File: config.mk
export PLATFORM = asap7
export DESIGN_NAME = alu_pipe
export DESIGN_NICKNAME = d
export VERILOG_FILES = /design/src/rtl/alu_pkg.sv /design/src/rtl/alu_mul_iter.sv /design/src/rtl/alu_pipe.sv
export SDC_FILE = /design/constraint.sdc
export NUM_CORES = 1
export LEC_CHECK = 0
export BUFFER_PORTS_ARGS = -buffer_cell BUFx3_ASAP7_75t_R
export CAP_MARGIN = 30
export CORE_MARGIN = 1
export CORE_UTILIZATION = 60
export CORNER = BC
export CTS_CLUSTER_DIAMETER = 25
export CTS_CLUSTER_SIZE = 20
export DETAILED_ROUTE_END_ITERATION = 7
export GPL_TIMING_DRIVEN = 0
export PLACE_DENSITY = 0.8
export SLEW_MARGIN = 5
export SYNTH_ARGS = -nofsm -noshare
export SYNTH_HDL_FRONTEND = slang
export SYNTH_HIERARCHICAL = 1
export SYNTH_MINIMUM_KEEP_SIZE = 0
export SYNTH_SLANG_ARGS = --single-unit
File: constraint.sdc
# times in ps, capacitances in fF
create_clock -name clk -period 490 [get_ports clk]
set_input_delay 24.5 -clock clk [delete_from_list [all_inputs] [get_ports clk]]
set_output_delay 24.5 -clock clk [all_outputs]
set_load 1 [all_outputs]
File: src/rtl/alu_pkg.sv
// Shared opcode encodings, FSM state type and shift-amount width helper
// for the pipelined ALU and its iterative multiplier.
package alu_pkg;

  localparam logic [2:0] OP_ADD  = 3'b000;
  localparam logic [2:0] OP_SUB  = 3'b001;
  localparam logic [2:0] OP_MUL  = 3'b010;
  localparam logic [2:0] OP_SHL  = 3'b011;
  localparam logic [2:0] OP_AND  = 3'b100;
  localparam logic [2:0] OP_XOR  = 3'b101;
  localparam logic [2:0] OP_OR   = 3'b110;
  localparam logic [2:0] OP_PASS = 3'b111;

  typedef enum logic [1:0] {
    ST_IDLE = 2'd0,
    ST_BUSY = 2'd1,
    ST_HOLD = 2'd2
  } state_t;

  // Number of low operand-B bits used as the shift amount.
  function automatic int alu_shw(input int width);
    return (width <= 2) ? 1 : $clog2(width);
  endfunction

endpackage

File: src/rtl/alu_mul_iter.sv
// Shift-add multiplier: one partial product per cycle over WIDTH cycles.
// o_done/o_prod are valid combinationally in the final iteration cycle.
module alu_mul_iter
  import alu_pkg::*;
#(
  parameter int WIDTH = 8
) (
  input  logic               clk,
  input  logic               rst,
  input  logic               i_start,
  input  logic [WIDTH-1:0]   i_a,
  input  logic [WIDTH-1:0]   i_b,
  output logic               o_done,
  output logic [2*WIDTH-1:0] o_prod
);

  localparam int CW = $clog2(WIDTH + 1);

  logic [2*WIDTH-1:0] r_mcand;
  logic [2*WIDTH-1:0] r_mplier;
  logic [2*WIDTH-1:0] r_acc;
  logic [CW-1:0]      r_cnt;

  logic [2*WIDTH-1:0] w_acc_next;
  logic               w_busy;

  assign w_busy     = (r_cnt != '0);
  assign w_acc_next = r_mplier[0] ? (r_acc + r_mcand) : r_acc;

  // The last iteration's sum is handed out directly so the caller can
  // register it on the same edge the counter reaches zero.
  assign o_done = (r_cnt == CW'(1));
  assign o_prod = w_acc_next;

  always_ff @(posedge clk) begin
    if (rst) begin
      r_mcand  <= '0;
      r_mplier <= '0;
      r_acc    <= '0;
      r_cnt    <= '0;
    end else if (i_start) begin
      r_mcand  <= {{WIDTH{1'b0}}, i_a};
      r_mplier <= {{WIDTH{1'b0}}, i_b};
      r_acc    <= '0;
      r_cnt    <= CW'(WIDTH);
    end else if (w_busy) begin
      r_acc    <= w_acc_next;
      r_mcand  <= r_mcand << 1;
      r_mplier <= r_mplier >> 1;
      r_cnt    <= r_cnt - CW'(1);
    end
  end

endmodule

File: src/rtl/alu_pipe.sv
// Registered ALU with valid/ready on both sides; single-cycle ops finish
// in one cycle, MUL optionally iterates through alu_mul_iter.
module alu_pipe
  import alu_pkg::*;
#(
  parameter int WIDTH  = 8,
  parameter int MUL_EN = 1
) (
  input  logic             clk,
  input  logic             rst,
  input  logic             in_valid,
  output logic             in_ready,
  input  logic [WIDTH-1:0] alu_in_a,
  input  logic [WIDTH-1:0] alu_in_b,
  input  logic [2:0]       opcode,
  output logic             out_valid,
  input  logic             out_ready,
  output logic [WIDTH-1:0] alu_out,
  output logic             carry,
  output logic             overflow,
  output logic             out_zero,
  output logic             out_equal
);

  localparam int SHW = alu_shw(WIDTH);
  localparam int MSB = WIDTH - 1;

  state_t r_state;
  state_t w_state_next;

  logic [WIDTH-1:0] r_alu_out;
  logic             r_carry;
  logic             r_overflow;
  logic             r_zero;
  logic             r_equal;
  logic             r_eq_pend;

  logic             w_accept;
  logic             w_is_mul_iter;
  logic             w_mul_done;
  logic [2*WIDTH-1:0] w_mul_prod;

  logic [WIDTH:0]   w_sum;
  logic [WIDTH:0]   w_diff;
  logic [WIDTH:0]   w_shl;
  logic [SHW-1:0]   w_sh;
  logic [WIDTH-1:0] w_res;
  logic             w_carry;
  logic             w_ovf;

  assign in_ready      = (r_state == ST_IDLE) || ((r_state == ST_HOLD) && out_ready);
  assign out_valid     = (r_state == ST_HOLD);
  assign w_accept      = in_valid && in_ready;
  assign w_is_mul_iter = (opcode == OP_MUL) && (MUL_EN != 0);

  assign alu_out   = r_alu_out;
  assign carry     = r_carry;
  assign overflow  = r_overflow;
  assign out_zero  = r_zero;
  assign out_equal = r_equal;

  generate
    if (MUL_EN != 0) begin : g_mul
      alu_mul_iter #(.WIDTH(WIDTH)) u_mul (
        .clk     (clk),
        .rst     (rst),
        .i_start (w_accept && w_is_mul_iter),
        .i_a     (alu_in_a),
        .i_b     (alu_in_b),
        .o_done  (w_mul_done),
        .o_prod  (w_mul_prod)
      );
    end else begin : g_no_mul
      assign w_mul_done = 1'b0;
      assign w_mul_prod = '0;
    end
  endgenerate

  assign w_sh   = alu_in_b[SHW-1:0];
  assign w_sum  = {1'b0, alu_in_a} + {1'b0, alu_in_b};
  assign w_diff = {1'b0, alu_in_a} - {1'b0, alu_in_b};
  // The extra top bit catches the last bit shifted out (0 for a zero shift).
  assign w_shl  = {1'b0, alu_in_a} << w_sh;

  always_comb begin
    w_res   = '0;
    w_carry = 1'b0;
    w_ovf   = 1'b0;
    case (opcode)
      OP_ADD: begin
        w_res   = w_sum[WIDTH-1:0];
        w_carry = w_sum[WIDTH];
        w_ovf   = (alu_in_a[MSB] == alu_in_b[MSB]) && (w_sum[MSB] != alu_in_a[MSB]);
      end
      OP_SUB: begin
        w_res   = w_diff[WIDTH-1:0];
        w_carry = w_diff[WIDTH];
        w_ovf   = (alu_in_a[MSB] != alu_in_b[MSB]) && (w_diff[MSB] != alu_in_a[MSB]);
      end
      OP_MUL: begin
        w_res   = '0;
        w_carry = 1'b0;
      end
      OP_SHL: begin
        w_res   = w_shl[WIDTH-1:0];
        w_carry = w_shl[WIDTH];
      end
      OP_AND:  w_res = alu_in_a & alu_in_b;
      OP_XOR:  w_res = alu_in_a ^ alu_in_b;
      OP_OR:   w_res = alu_in_a | alu_in_b;
      OP_PASS: w_res = alu_in_b;
      default: w_res = '0;
    endcase
  end

  always_comb begin
    w_state_next = r_state;
    case (r_state)
      ST_IDLE, ST_HOLD: begin
        if (w_accept) begin
          w_state_next = w_is_mul_iter ? ST_BUSY : ST_HOLD;
        end else if ((r_state == ST_HOLD) && out_ready) begin
          w_state_next = ST_IDLE;
        end
      end
      ST_BUSY: begin
        if (w_mul_done) begin
          w_state_next = ST_HOLD;
        end
      end
      default: w_state_next = ST_IDLE;
    endcase
  end

  always_ff @(posedge clk) begin
    if (rst) begin
      r_state <= ST_IDLE;
    end else begin
      r_state <= w_state_next;
    end
  end

  always_ff @(posedge clk) begin
    if (rst) begin
      r_alu_out  <= '0;
      r_carry    <= 1'b0;
      r_overflow <= 1'b0;
      r_zero     <= 1'b0;
      r_equal    <= 1'b0;
      r_eq_pend  <= 1'b0;
    end else begin
      if (w_accept && !w_is_mul_iter) begin
        r_alu_out  <= w_res;
        r_carry    <= w_carry;
        r_overflow <= w_ovf;
        r_zero     <= (w_res == '0);
        r_equal    <= (alu_in_a == alu_in_b);
      end else if ((r_state == ST_BUSY) && w_mul_done) begin
        r_alu_out  <= w_mul_prod[WIDTH-1:0];
        r_carry    <= |w_mul_prod[2*WIDTH-1:WIDTH];
        r_overflow <= 1'b0;
        r_zero     <= (w_mul_prod[WIDTH-1:0] == '0);
        r_equal    <= r_eq_pend;
      end
      // Operand equality must survive the multiply, since inputs may change.
      if (w_accept) begin
        r_eq_pend <= (alu_in_a == alu_in_b);
      end
    end
  end

endmodule

==> results of run 1 <==
==> layout by cell type, fill, tap and decap left out, types with 6 or more instances in the layout <==
master,instances
AND2x2,58
AND3x1,22
AND4x1,10
AO21x1,73
AO221x1,11
AOI211x1,10
AOI21x1,17
AOI221x1,6
BUFx2,49
BUFx3,49
BUFx4,9
BUFx6f,8
DFFHQNx1,59
INVx1,68
MAJx2,16
NAND2x1,57
NOR2x1,37
OA211x2,50
OA21x2,41
OAI21x1,10
OR2x2,11
OR3x1,20
XNOR2x1,6
XNOR2x2,33
XOR2x2,18
==> layer usage <==
metal | GRT usage, % | vias up
M7 | 0 | -
M1 | - | 2724
M2 | 27.63 | 3906
M3 | 26.38 | 453
M4 | 2.489 | 39
M5 | 2.133 | 0
M6 | 0 | 0
==> worst min-delay path, stage by stage <==
cell and delay (ps):
BUFx3 11, AO21x1 13, AND2x2 13
==> cell families after synthesis <==
logic type,Yosys count
xor gates and xnor gates,57
buffers and inverters,133
adders and majority gates,20
and+or+nand+nor,238
DFF,59
AOI/OAI and AO/OA,244
==> final cells by class <==
cell class / instances / area (um2)
multi-input cells: 559 / 62.34
plain buffers: 64 / 5.584
well taps: 88 / 2.566
flip-flops and latches: 59 / 17.20
inverters: 69 / 3.033
fillers: 823 / 46.10
repair buffers: 45 / 3.791
clock buffers: 12 / 2.027
clock inverters: 4 / 0.4082
==> power by group <==
group | total (W) | switching (W) | internal, W
registers | 0.000257 | 0.0000205 | 0.000236
logic | 0.000526 | 0.000259 | 0.000267
clock network | 0.000200 | 0.0000823 | 0.000118
total | 0.000984 | 0.000362 | 0.000622
==> timing repair <==
item | 4_1_cts | 5_1_grt
hold endpoints to repair | 5 | 4
endpoints found under the setup margin | 0 | 0
hold buffers | 6 | 4
==> worst max path at each step <==
stage | from | slack [ps] | endpoint | depth (start not counted)
5_1_grt | g_mul.u_mul/r_mcand[0] | 128 | carry | 13
2_1_floorplan | g_mul.u_mul/r_mcand[0] | 156 | carry | 13
4_1_cts | g_mul.u_mul/r_mcand[0] | 137 | carry | 13
6_report | g_mul.u_mul/r_mcand[0] | 136 | carry | 13
3_3_place_gp | g_mul.u_mul/r_mcand[0] | 138 | carry | 13
3_5_place_dp | g_mul.u_mul/r_mcand[0] | 134 | carry | 13
==> sequential cells by signal, indices dropped and copies added (netlist names), 2 cells and up <==
signal,cells
r_state,2
g_mul.u_mul/r_mcand,16
g_mul.u_mul/r_mplier,8
g_mul.u_mul/r_acc,16
g_mul.u_mul/r_cnt,4
alu_out,8
==> stage by stage <==
stage | util (%) | worst slack [ps] | hold slack (ps)
floorplan | - | 156.2 | 19.23
global placement | 65.56 | 137.8 | 39.03
detailed placement | 65.56 | 134.3 | 39.98
CTS | 67.57 | 137.3 | 0.4873
global route | 67.77 | 127.6 | 0.2972
finish | 67.77 | 136.0 | 1.928
==> metrics.txt, run 1 <==
outcome finished, final reports clean; number of remaining DRC errors 0; register area share after synthesis 19.51%; ordered cell list for the critical path NOR2x1 -> FAx1 -> OAI21x1 -> AO221x1 -> AND5x1 -> NOR3x1 -> OA21x2 -> XNOR2x2 -> OR4x1 -> OR5x1 -> AO21x1 -> OA211x2 -> AO21x1; WL/cell 2.183 um; Placer Congestion 0.5823; setup violators final 0; post-synthesis simple-gate area fraction 24.72%; Area after DPL 93.79 um2; cell mode on critical path AO21x1; share of cells above drive strength 1 45.81%; largest family of logic cells by synthesized area compound AO/OA/AOI/OAI gates; die area 199.4 um2; vias in the first global route 6479; post-CTS setup buffer count 0; Mapped Cells 751; vias per cell 7.913; CP max-delay cell DFFHQNx1; Routed WL 1965 um; flops & latches, synth 59; Final min period 354.0 ps; FF-to-FF Start g_mul.u_mul/r_mcand[0]; Pre-antenna DRT Iters 4; Syn. warnings 33; Worst Hold Path Cells 3; Worst Reg-to-Reg Cells 13; cell with the most instances after synthesis AO21x1; row cnt 44; largest net degree at the start of global routing 13; die height 14.12 um; worst min-delay path startpoint alu_in_a[5]; CP Capture Type flop; antenna cell count 0; leakage power 66.95 nW; critical path peak fanout 5; P per Cell Area 10150 nW/um2; r2r endpoint carry; worst IR drop on VDD 3.389 mV; port bufs 35; RSZ-0062 raised after global routing no; count of pins over their slew limit 0; clk slew on worst S/H paths 18 ps; CP Launch Type flop; Synth area leader DFFHQNx1; fmax 2825 MHz; compound-cell area share of the yosys netlist 32.21%; routed wl M4 211 um; worst skew pair latency 47 ps; WP data required 536 ps; Synth top area share 19.51%; top area cells in the synthesized netlist DFFHQNx1 20%, AO21x1 7.2%, OA211x2 6.6%, XNOR2x2 6.0%, AND2x2 5.8%; Root Buffer BUFx4; post-synthesis adder-cell area fraction 3.307%; # placed instances 874; syn_nets 778; min-delay worst type primary input to flop; M2 wire length 702 um; Setup TNS 0 ps; nets 834; Starting Density 61.63%; Final Non-Filler Cells 900; CP top delay family compound AO/OA/AOI/OAI gates; highest metal used M5; Initial DRC Count 207; critical path type flop to flop; Post-synth ARST share 0%; Buffers & Inverters on Critical Path 0; core area 143.1 um2; xor and xnor area share after synthesis 10.47%; I/O pins 37; post-route antenna net violation count 0; Post-synth top flop DFFHQNx1; Remaining Overflow, GRT 0; total power 0.0009836 W; clock tree sinks 59; arrival time worst endpoint 400 ps; routed length on M3 1021 um; Worst Tran Pin Value 77.81 ps; Slew Limit Headroom 75.68%; GR Util All Layers 12.21%; setup slack, reg-to-reg 136 ps; total CTS buffers 9; max_cap viols 0; Layout Skew 2.697 ps; Die X 14.12 um; H-tree levels 3; cell area after synthesis 88.17 um2; Resized cells post-CTS 0; Avg Cell Area, Syn 0.1174 um2; Fin. Hold Viols 0; detailed placer's ending HPWL 1559 um; first-pass GRT wire length 3114 um; CTS max path bufs 2; design area 96.96 um2; hold endpoint g_mul.u_mul/r_mcand[5]; unique cell type count in the Yosys netlist 46; Area Growth Syn to Fin 9.972%; slowest cell delay on critical path 54 ps; crit share post-route 72.25%; total number of vias 7122; most frequent cells after synthesis 73 x AO21x1, 68 x INVx1, 59 x DFFHQNx1; CTS tree built
Note: power is estimated with default switching activity, not from simulation.
==> inputs of run 2 (changes only) <==
==> constraint.sdc (replaced) <==
# times in ps, capacitances in fF
create_clock -name clk -period 340 [get_ports clk]
set_input_delay 17 -clock clk [delete_from_list [all_inputs] [get_ports clk]]
set_output_delay 17 -clock clk [all_outputs]
set_load 1 [all_outputs]
==> run 2 against run 1 <==
Against the previous run: fmax rose by 6.8%; routed wire length grew 2.9%; sequential power up 44%; hold slack gained 3.5 ps; first-iteration DRC count is 1.9% higher; combinational power up 47%; flip-flop and latch count unchanged; critical endpoint unchanged.
==> metrics.txt, run 2 (synthesis gave the netlist of run 1 again) <==
Setup TNS 0 ps (unchanged); die area 199.4 um2 (unchanged); row cnt 44 (unchanged); H-tree levels 3 (unchanged); Initial DRC Count 211 (was 207); arrival time worst endpoint 378 ps (was 400 ps); total number of vias 7285 (was 7122); Routed WL 2022 um (was 1965 um); Placer Congestion 0.5823 (unchanged); nets 856 (was 834); Area Growth Syn to Fin 12.45% (was 9.972%); # placed instances 874 (unchanged); Final Non-Filler Cells 922 (was 900); Worst Tran Pin Value 75.70 ps (was 77.81 ps); number of remaining DRC errors 0 (unchanged); total CTS buffers 9 (unchanged); setup slack, reg-to-reg 9 ps (was 136 ps); Fin. Hold Viols 0 (unchanged); CP Launch Type flop (unchanged); leakage power 69.26 nW (was 66.95 nW); fmax 3017 MHz (was 2825 MHz); Final WS setup 8.527 ps (was 136.0 ps); Die X 14.12 um (unchanged); dpl ws -15.73 ps (was 134.3 ps); largest net degree at the start of global routing 13 (unchanged); WL/cell 2.193 um (was 2.183 um); Slew Limit Headroom 76.34% (was 75.68%); Root Buffer BUFx4 (unchanged); clk slew on worst S/H paths 18 ps (about the same); worst skew pair latency 48 ps (was 47 ps); core area 143.1 um2 (unchanged); Remaining Overflow, GRT 0 (unchanged); detailed placer's ending HPWL 1559 um (unchanged); die height 14.12 um (unchanged); crit share post-route 97.49% (was 72.25%); biggest regs g_mul.u_mul/r_acc (16), g_mul.u_mul/r_mcand (16) (unchanged); Starting Density 61.63% (unchanged); routed wl M4 214 um (was 211 um); CTS max path bufs 2 (unchanged); highest metal used M5 (unchanged); CTS tree built (unchanged); outcome finished, final reports clean (unchanged); Layout Skew 3.188 ps (was 2.697 ps); worst IR drop on VDD 4.934 mV (was 3.389 mV); critical path type flop to flop (unchanged); max_cap viols 0 (unchanged); routed length on M3 1051 um (was 1021 um); I/O pins 37 (unchanged); setup violators final 0 (unchanged); clock tree sinks 59 (unchanged); M2 wire length 718 um (was 702 um); count of pins over their slew limit 0 (unchanged); critical path peak fanout 4 (was 5); GR Util All Layers 12.41% (was 12.21%); filler instances 791 (was 823); commonest non-fill, non-tap cell in the layout AO21x1 (unchanged); antenna cell count 0 (unchanged); post-route antenna net violation count 0 (unchanged); Final min period 331.5 ps (was 354.0 ps); vias per cell 7.901 (was 7.913); RSZ-0062 raised after global routing no (unchanged); min-delay worst type primary input to flop (unchanged); vias in the first global route 6583 (was 6479); first-pass GRT wire length 3166 um (was 3114 um); share of cells above drive strength 1 48.20% (was 45.81%); P per Cell Area 14430 nW/um2 (was 10150 nW/um2); WP data required 386 ps (was 536 ps); Pre-antenna DRT Iters 4 (unchanged); port bufs 35 (unchanged); most frequent cells in the layout 72 x AO21x1, 67 x INVx1, 61 x BUFx2, 58 x AND2x2 (was 73 x AO21x1, 68 x INVx1, 59 x DFFHQNx1, 58 x AND2x2, 57 x NAND2x1); CP Capture Type flop (unchanged)
run 2: cell types whose count changed in the layout (fill, tap and decap cells not counted), moves of 2 or more:
cell,previous run,this run
DFFHQNx1,59,57
AO221x2,0,2
BUFx2,49,61
DFFHQNx2,0,2
BUFx3,49,57
BUFx6f,8,10
AO221x1,11,9
run 2: path summary, 6_finish.rpt:
check | start | to | cells after the start
worst max-delay path | g_mul.u_mul/r_mcand[0] | carry | 13
worst min-delay path | alu_in_a[5] | g_mul.u_mul/r_mcand[5] | 4
worst max register to register | g_mul.u_mul/r_mcand[0] | carry | 13
worst min register to register | overflow | overflow | 2
run 2: final cells by class:
class                           instances  area [um2]  share of cell area (%)
Clock buffer                           12       2.027                   2.044
Buffer                                 64       5.642                   5.691
Inverter                               69       3.047                   3.074
Sequential cell                        59       17.23                   17.38
Tap cell                               88       2.566                   2.588
Clock inverter                          4      0.4082                  0.4118
Multi-Input combinational cell        559       62.62                   63.16
Timing Repair Buffer                   67       5.599                   5.647
run 2: worst max-delay path: stages (launching register included):
cell and delay (ps):
DFFHQNx2 50, BUFx6f 18, OA222x2 21, OR5x1 34
AO21x2 26, AOI21x1 11, OA21x2 17, OA21x2 16
XNOR2x2 25, OR4x1 25, OR5x1 28, AO21x1 16
OA211x2 25, AO21x1 16
run 2: metrics by stage:
step	hold WS (ps)	util (%)	power [W]	area [um2]
2_1_floorplan	11.73	-	0.001035	88.17
3_3_place_gp	31.53	65.56	0.001121	93.79
3_5_place_dp	32.48	65.56	0.001130	93.79
4_1_cts	0.6670	68.53	0.001416	98.04
5_1_grt	3.698	69.30	0.001469	99.14
6_report	5.475	69.30	0.001431	99.14
run 2: routing by layer:
metal  up-vias  track usage (%)
M5           0            2.408
M2        3994            27.92
M1        2768                -
M7           -                0
M6           0                0
M4          42            2.489
M3         481            26.80
run 2: report_power, final:
| group | internal [W] | switching (W) |
|---|---|---|
| Combinational | 0.000393 | 0.000378 |
| Clock | 0.000170 | 0.000118 |
| Sequential | 0.000341 | 0.0000300 |
run 2: what timing repair did:
item / in CTS / in global routing
gates resized for setup: 4 / 7
endpoints found under the hold margin: 16 / 1
hold buffers: 21 / 1
setup endpoints to repair: 1 / 1
setup buffers: 2 / 8
pin swaps: 2 / 7
==> inputs of run 3 (changes only) <==
--- a/config.mk
+++ b/config.mk
@@ -5,7 +5,6 @@
 export SDC_FILE = /design/constraint.sdc
 export NUM_CORES = 1
 export LEC_CHECK = 0
-export BUFFER_PORTS_ARGS = -buffer_cell BUFx3_ASAP7_75t_R
 export CAP_MARGIN = 30
 export CORE_MARGIN = 1
 export CORE_UTILIZATION = 60
@@ -13,8 +12,9 @@
 export CTS_CLUSTER_DIAMETER = 25
 export CTS_CLUSTER_SIZE = 20
 export DETAILED_ROUTE_END_ITERATION = 7
+export DONT_BUFFER_PORTS = 1
 export GPL_TIMING_DRIVEN = 0
-export PLACE_DENSITY = 0.8
+export PLACE_DENSITY = 0.78
 export SLEW_MARGIN = 5
 export SYNTH_ARGS = -nofsm -noshare
 export SYNTH_HDL_FRONTEND = slang
==> run 3 against run 2 <==
Against the previous run: register-to-register slack worse by 6 ps; critical path type unchanged; clock-buffer cell count is 1 higher; largest cell class unchanged; routed wire length up 1.3%; highest routed layer is now M6; critical endpoint unchanged.
==> metrics.txt, run 3 (synthesis gave the netlist of run 1 again) <==
routed length on M3 1018 um (was 1051 um); CTS max path bufs 2 (unchanged); CP Launch Type flop (unchanged); largest net degree at the start of global routing 13 (unchanged); M4 Use GR 3.055% (was 2.489%); Switching Share 36.00% (was 36.81%); crit share post-route 99.26% (was 97.49%); GR Util All Layers 12.76% (was 12.41%); biggest regs g_mul.u_mul/r_acc (16), g_mul.u_mul/r_mcand (16) (unchanged); RSZ-0062 raised after global routing yes (was no); vias in the first global route 6450 (was 6583); outcome finished, final reports clean (unchanged); Routed WL 2049 um (was 2022 um); vias per cell 7.999 (was 7.901); Layout Skew 2.814 ps (was 3.188 ps); Logic pwr share 53.7% (was 53.9%); Slew Limit Headroom 76.30% (was 76.34%); register share of total power 25.0% (was 25.9%); design area 97.28 um2 (was 99.14 um2); total number of vias 7215 (was 7285); Buffers & Inverters on Critical Path 1 (unchanged); core area 143.1 um2 (unchanged); fmax 2963 MHz (was 3017 MHz); M2 Use GR 29.70% (was 27.92%); Pre-antenna DRT Iters 4 (unchanged); CP Capture Type flop (unchanged); most frequent cells in the layout 79 x BUFx2, 72 x AO21x1, 67 x INVx1, 58 x AND2x2, 57 x NAND2x1 (was 72 x AO21x1, 67 x INVx1, 61 x BUFx2, 58 x AND2x2); dpl ws -15.77 ps (was -15.73 ps); worst skew pair latency 48 ps (about the same); M2 wire length 750 um (was 718 um); Area after DPL 90.73 um2 (was 93.79 um2); post-route antenna net violation count 0 (unchanged); P per Cell Area 15220 nW/um2 (was 14430 nW/um2); clock tree sinks 59 (unchanged); min-delay worst type primary input to flop (unchanged); Initial DRC Count 170 (was 211); critical path type flop to flop (unchanged); Final min period 337.5 ps (was 331.5 ps); WL/cell 2.272 um (was 2.193 um); clk slew on worst S/H paths 18 ps (about the same); filler instances 757 (was 791); worst min-delay path startpoint out_ready (was alu_in_a[5]); arrival time worst endpoint 384 ps (was 378 ps); worst hold slack 2.316 ps (was 5.475 ps); count of pins over their slew limit 0 (unchanged); register area 17.25 um2 (was 17.23 um2); FF-to-FF Start g_mul.u_mul/r_acc[0] (was g_mul.u_mul/r_mcand[0]); Area Growth Syn to Fin 10.34% (was 12.45%); CP top delay family compound AO/OA/AOI/OAI gates (unchanged); detailed placer's ending HPWL 1551 um (was 1559 um); first-pass GRT wire length 3232 um (was 3166 um); setup slack, reg-to-reg 3 ps (was 9 ps); nets 836 (was 856); r2r endpoint carry (unchanged); clock power share 21.3% (was 20.2%); worst IR drop on VDD 4.886 mV (was 4.934 mV); setup violators final 0 (unchanged); routed wl M4 235 um (was 214 um); Root Buffer BUFx4 (unchanged); max_cap viols 0 (unchanged); Worst Tran Pin Value 75.85 ps (was 75.70 ps); total CTS buffers 9 (unchanged); Final WS setup 2.513 ps (was 8.527 ps); Net Switching 0.0005329 W (was 0.0005267 W); number of remaining DRC errors 0 (unchanged); Placer Congestion 0.5783 (was 0.5823); footprint of the multi-input gates 62.43 um2 (was 62.62 um2); die area 199.4 um2 (unchanged); commonest non-fill, non-tap cell in the layout BUFx2 (was AO21x1); Starting Density 61.63% (unchanged); M3 usage 26.29% (was 26.80%); Fin. Hold Viols 0 (unchanged); slowest cell delay on critical path 49 ps (was 50 ps); I/O pins 37 (unchanged); share of cells above drive strength 1 46.81% (was 48.20%); busiest grt layer M2 (unchanged); Worst Hold Path Cells 3 (was 4); ordered cell list for the critical path BUFx3 -> OA222x2 -> OR5x1 -> AO21x2 -> AOI21x1 -> OA21x2 -> OA21x2 -> XNOR2x2 -> OR4x1 -> OR5x1 -> AO21x1 -> OA211x2 -> AO21x1 (was BUFx6f -> OA222x2 -> OR5x1 -> AO21x2 -> AOI21x1 -> OA21x2 -> OA21x2 -> XNOR2x2 -> OR4x1 -> OR5x1 -> AO21x1 -> OA211x2 -> AO21x1); antenna cell count 0 (unchanged); CP max-delay cell DFFHQNx2 (unchanged); die height 14.12 um (unchanged); Die X 14.12 um (unchanged); WP data required 386 ps (about the same); port bufs 0 (was 35); Remaining Overflow, GRT 0 (unchanged); row cnt 44 (unchanged); Worst Reg-to-Reg Cells 13 (unchanged); H-tree levels 3 (unchanged); internal power 0.0009472 W (was 0.0009040 W); leakage power 67.30 nW (was 69.26 nW); CTS tree built (unchanged); critical path peak fanout 4 (unchanged); hold endpoint r_eq_pend (was g_mul.u_mul/r_mcand[5])
## run 3: changes by cell type in the layout (fill, tap and decap cells not counted), sizes merged
cell	change
CKINVDC	+1
BUF	-19
INV	-2
## run 3: worst min-delay path: stages
cell,delay [ps]
OA211x2,22
NOR2x1,7
OA21x2,16
## run 3: final cells by class
| cell class | instances | area share, % |
|---|---|---|
| Buffer | 64 | 5.740 |
| Clock buffer | 13 | 2.413 |
| Clock inverter | 3 | 0.5396 |
| Inverter | 69 | 3.132 |
| Multi-Input combinational cell | 559 | 64.18 |
| Sequential cell | 59 | 17.73 |
| Tap cell | 88 | 2.638 |
| Timing Repair Buffer | 47 | 3.627 |
## run 3: power by group through the flow
stage               clock, W  sequential, W  combinational [W]
floorplan                  0       0.000376           0.000659
global route        0.000326       0.000372           0.000822
finish              0.000315       0.000371           0.000794
detailed placement         0       0.000380           0.000729
global placement           0       0.000379           0.000720
CTS                 0.000316       0.000370           0.000783
## run 3: how the worst max path moves through the flow
stage                            startpoint    end  slack, ps  cells after the start
floorplan            g_mul.u_mul/r_mcand[0]  carry          6                     13
global placement     g_mul.u_mul/r_mcand[0]  carry        -13                     13
detailed placement   g_mul.u_mul/r_mcand[0]  carry        -16                     13
CTS                 g_mul.u_mul/r_mcand[10]  carry        0.3                     12
global route           g_mul.u_mul/r_acc[0]  carry         -2                     13
finish                 g_mul.u_mul/r_acc[0]  carry          3                     13
## run 3: per-stage QoR
stage / util, % / TNS (ps) / instances / total power [W]
2_1_floorplan: - / 0 / 751 / 0.001035
3_3_place_gp: 63.42 / -12.50 / 839 / 0.001099
3_5_place_dp: 63.42 / -15.77 / 839 / 0.001109
4_1_cts: 67.79 / 0 / 899 / 0.001468
5_1_grt: 68.00 / -1.819 / 902 / 0.001520
6_report: 68.00 / 0 / 902 / 0.001480
## run 3: what timing repair did
| item | CTS | global route |
|---|---|---|
| resized for setup | 5 | 2 |
| setup buffers | 4 | 3 |
| hold buffers | 40 | 0 |
| setup endpoints to repair | 1 | 1 |
| pin swaps | 3 | 9 |
| hold endpoints to repair | 26 | 0 |
## run 3: metal layers
layer | vias to the layer above | share of wire, %
M7 | - | 0
M6 | 0 | 0.049
M5 | 2 | 2.1
M4 | 41 | 11
M3 | 514 | 50
M2 | 3931 | 37
M1 | 2727 | -
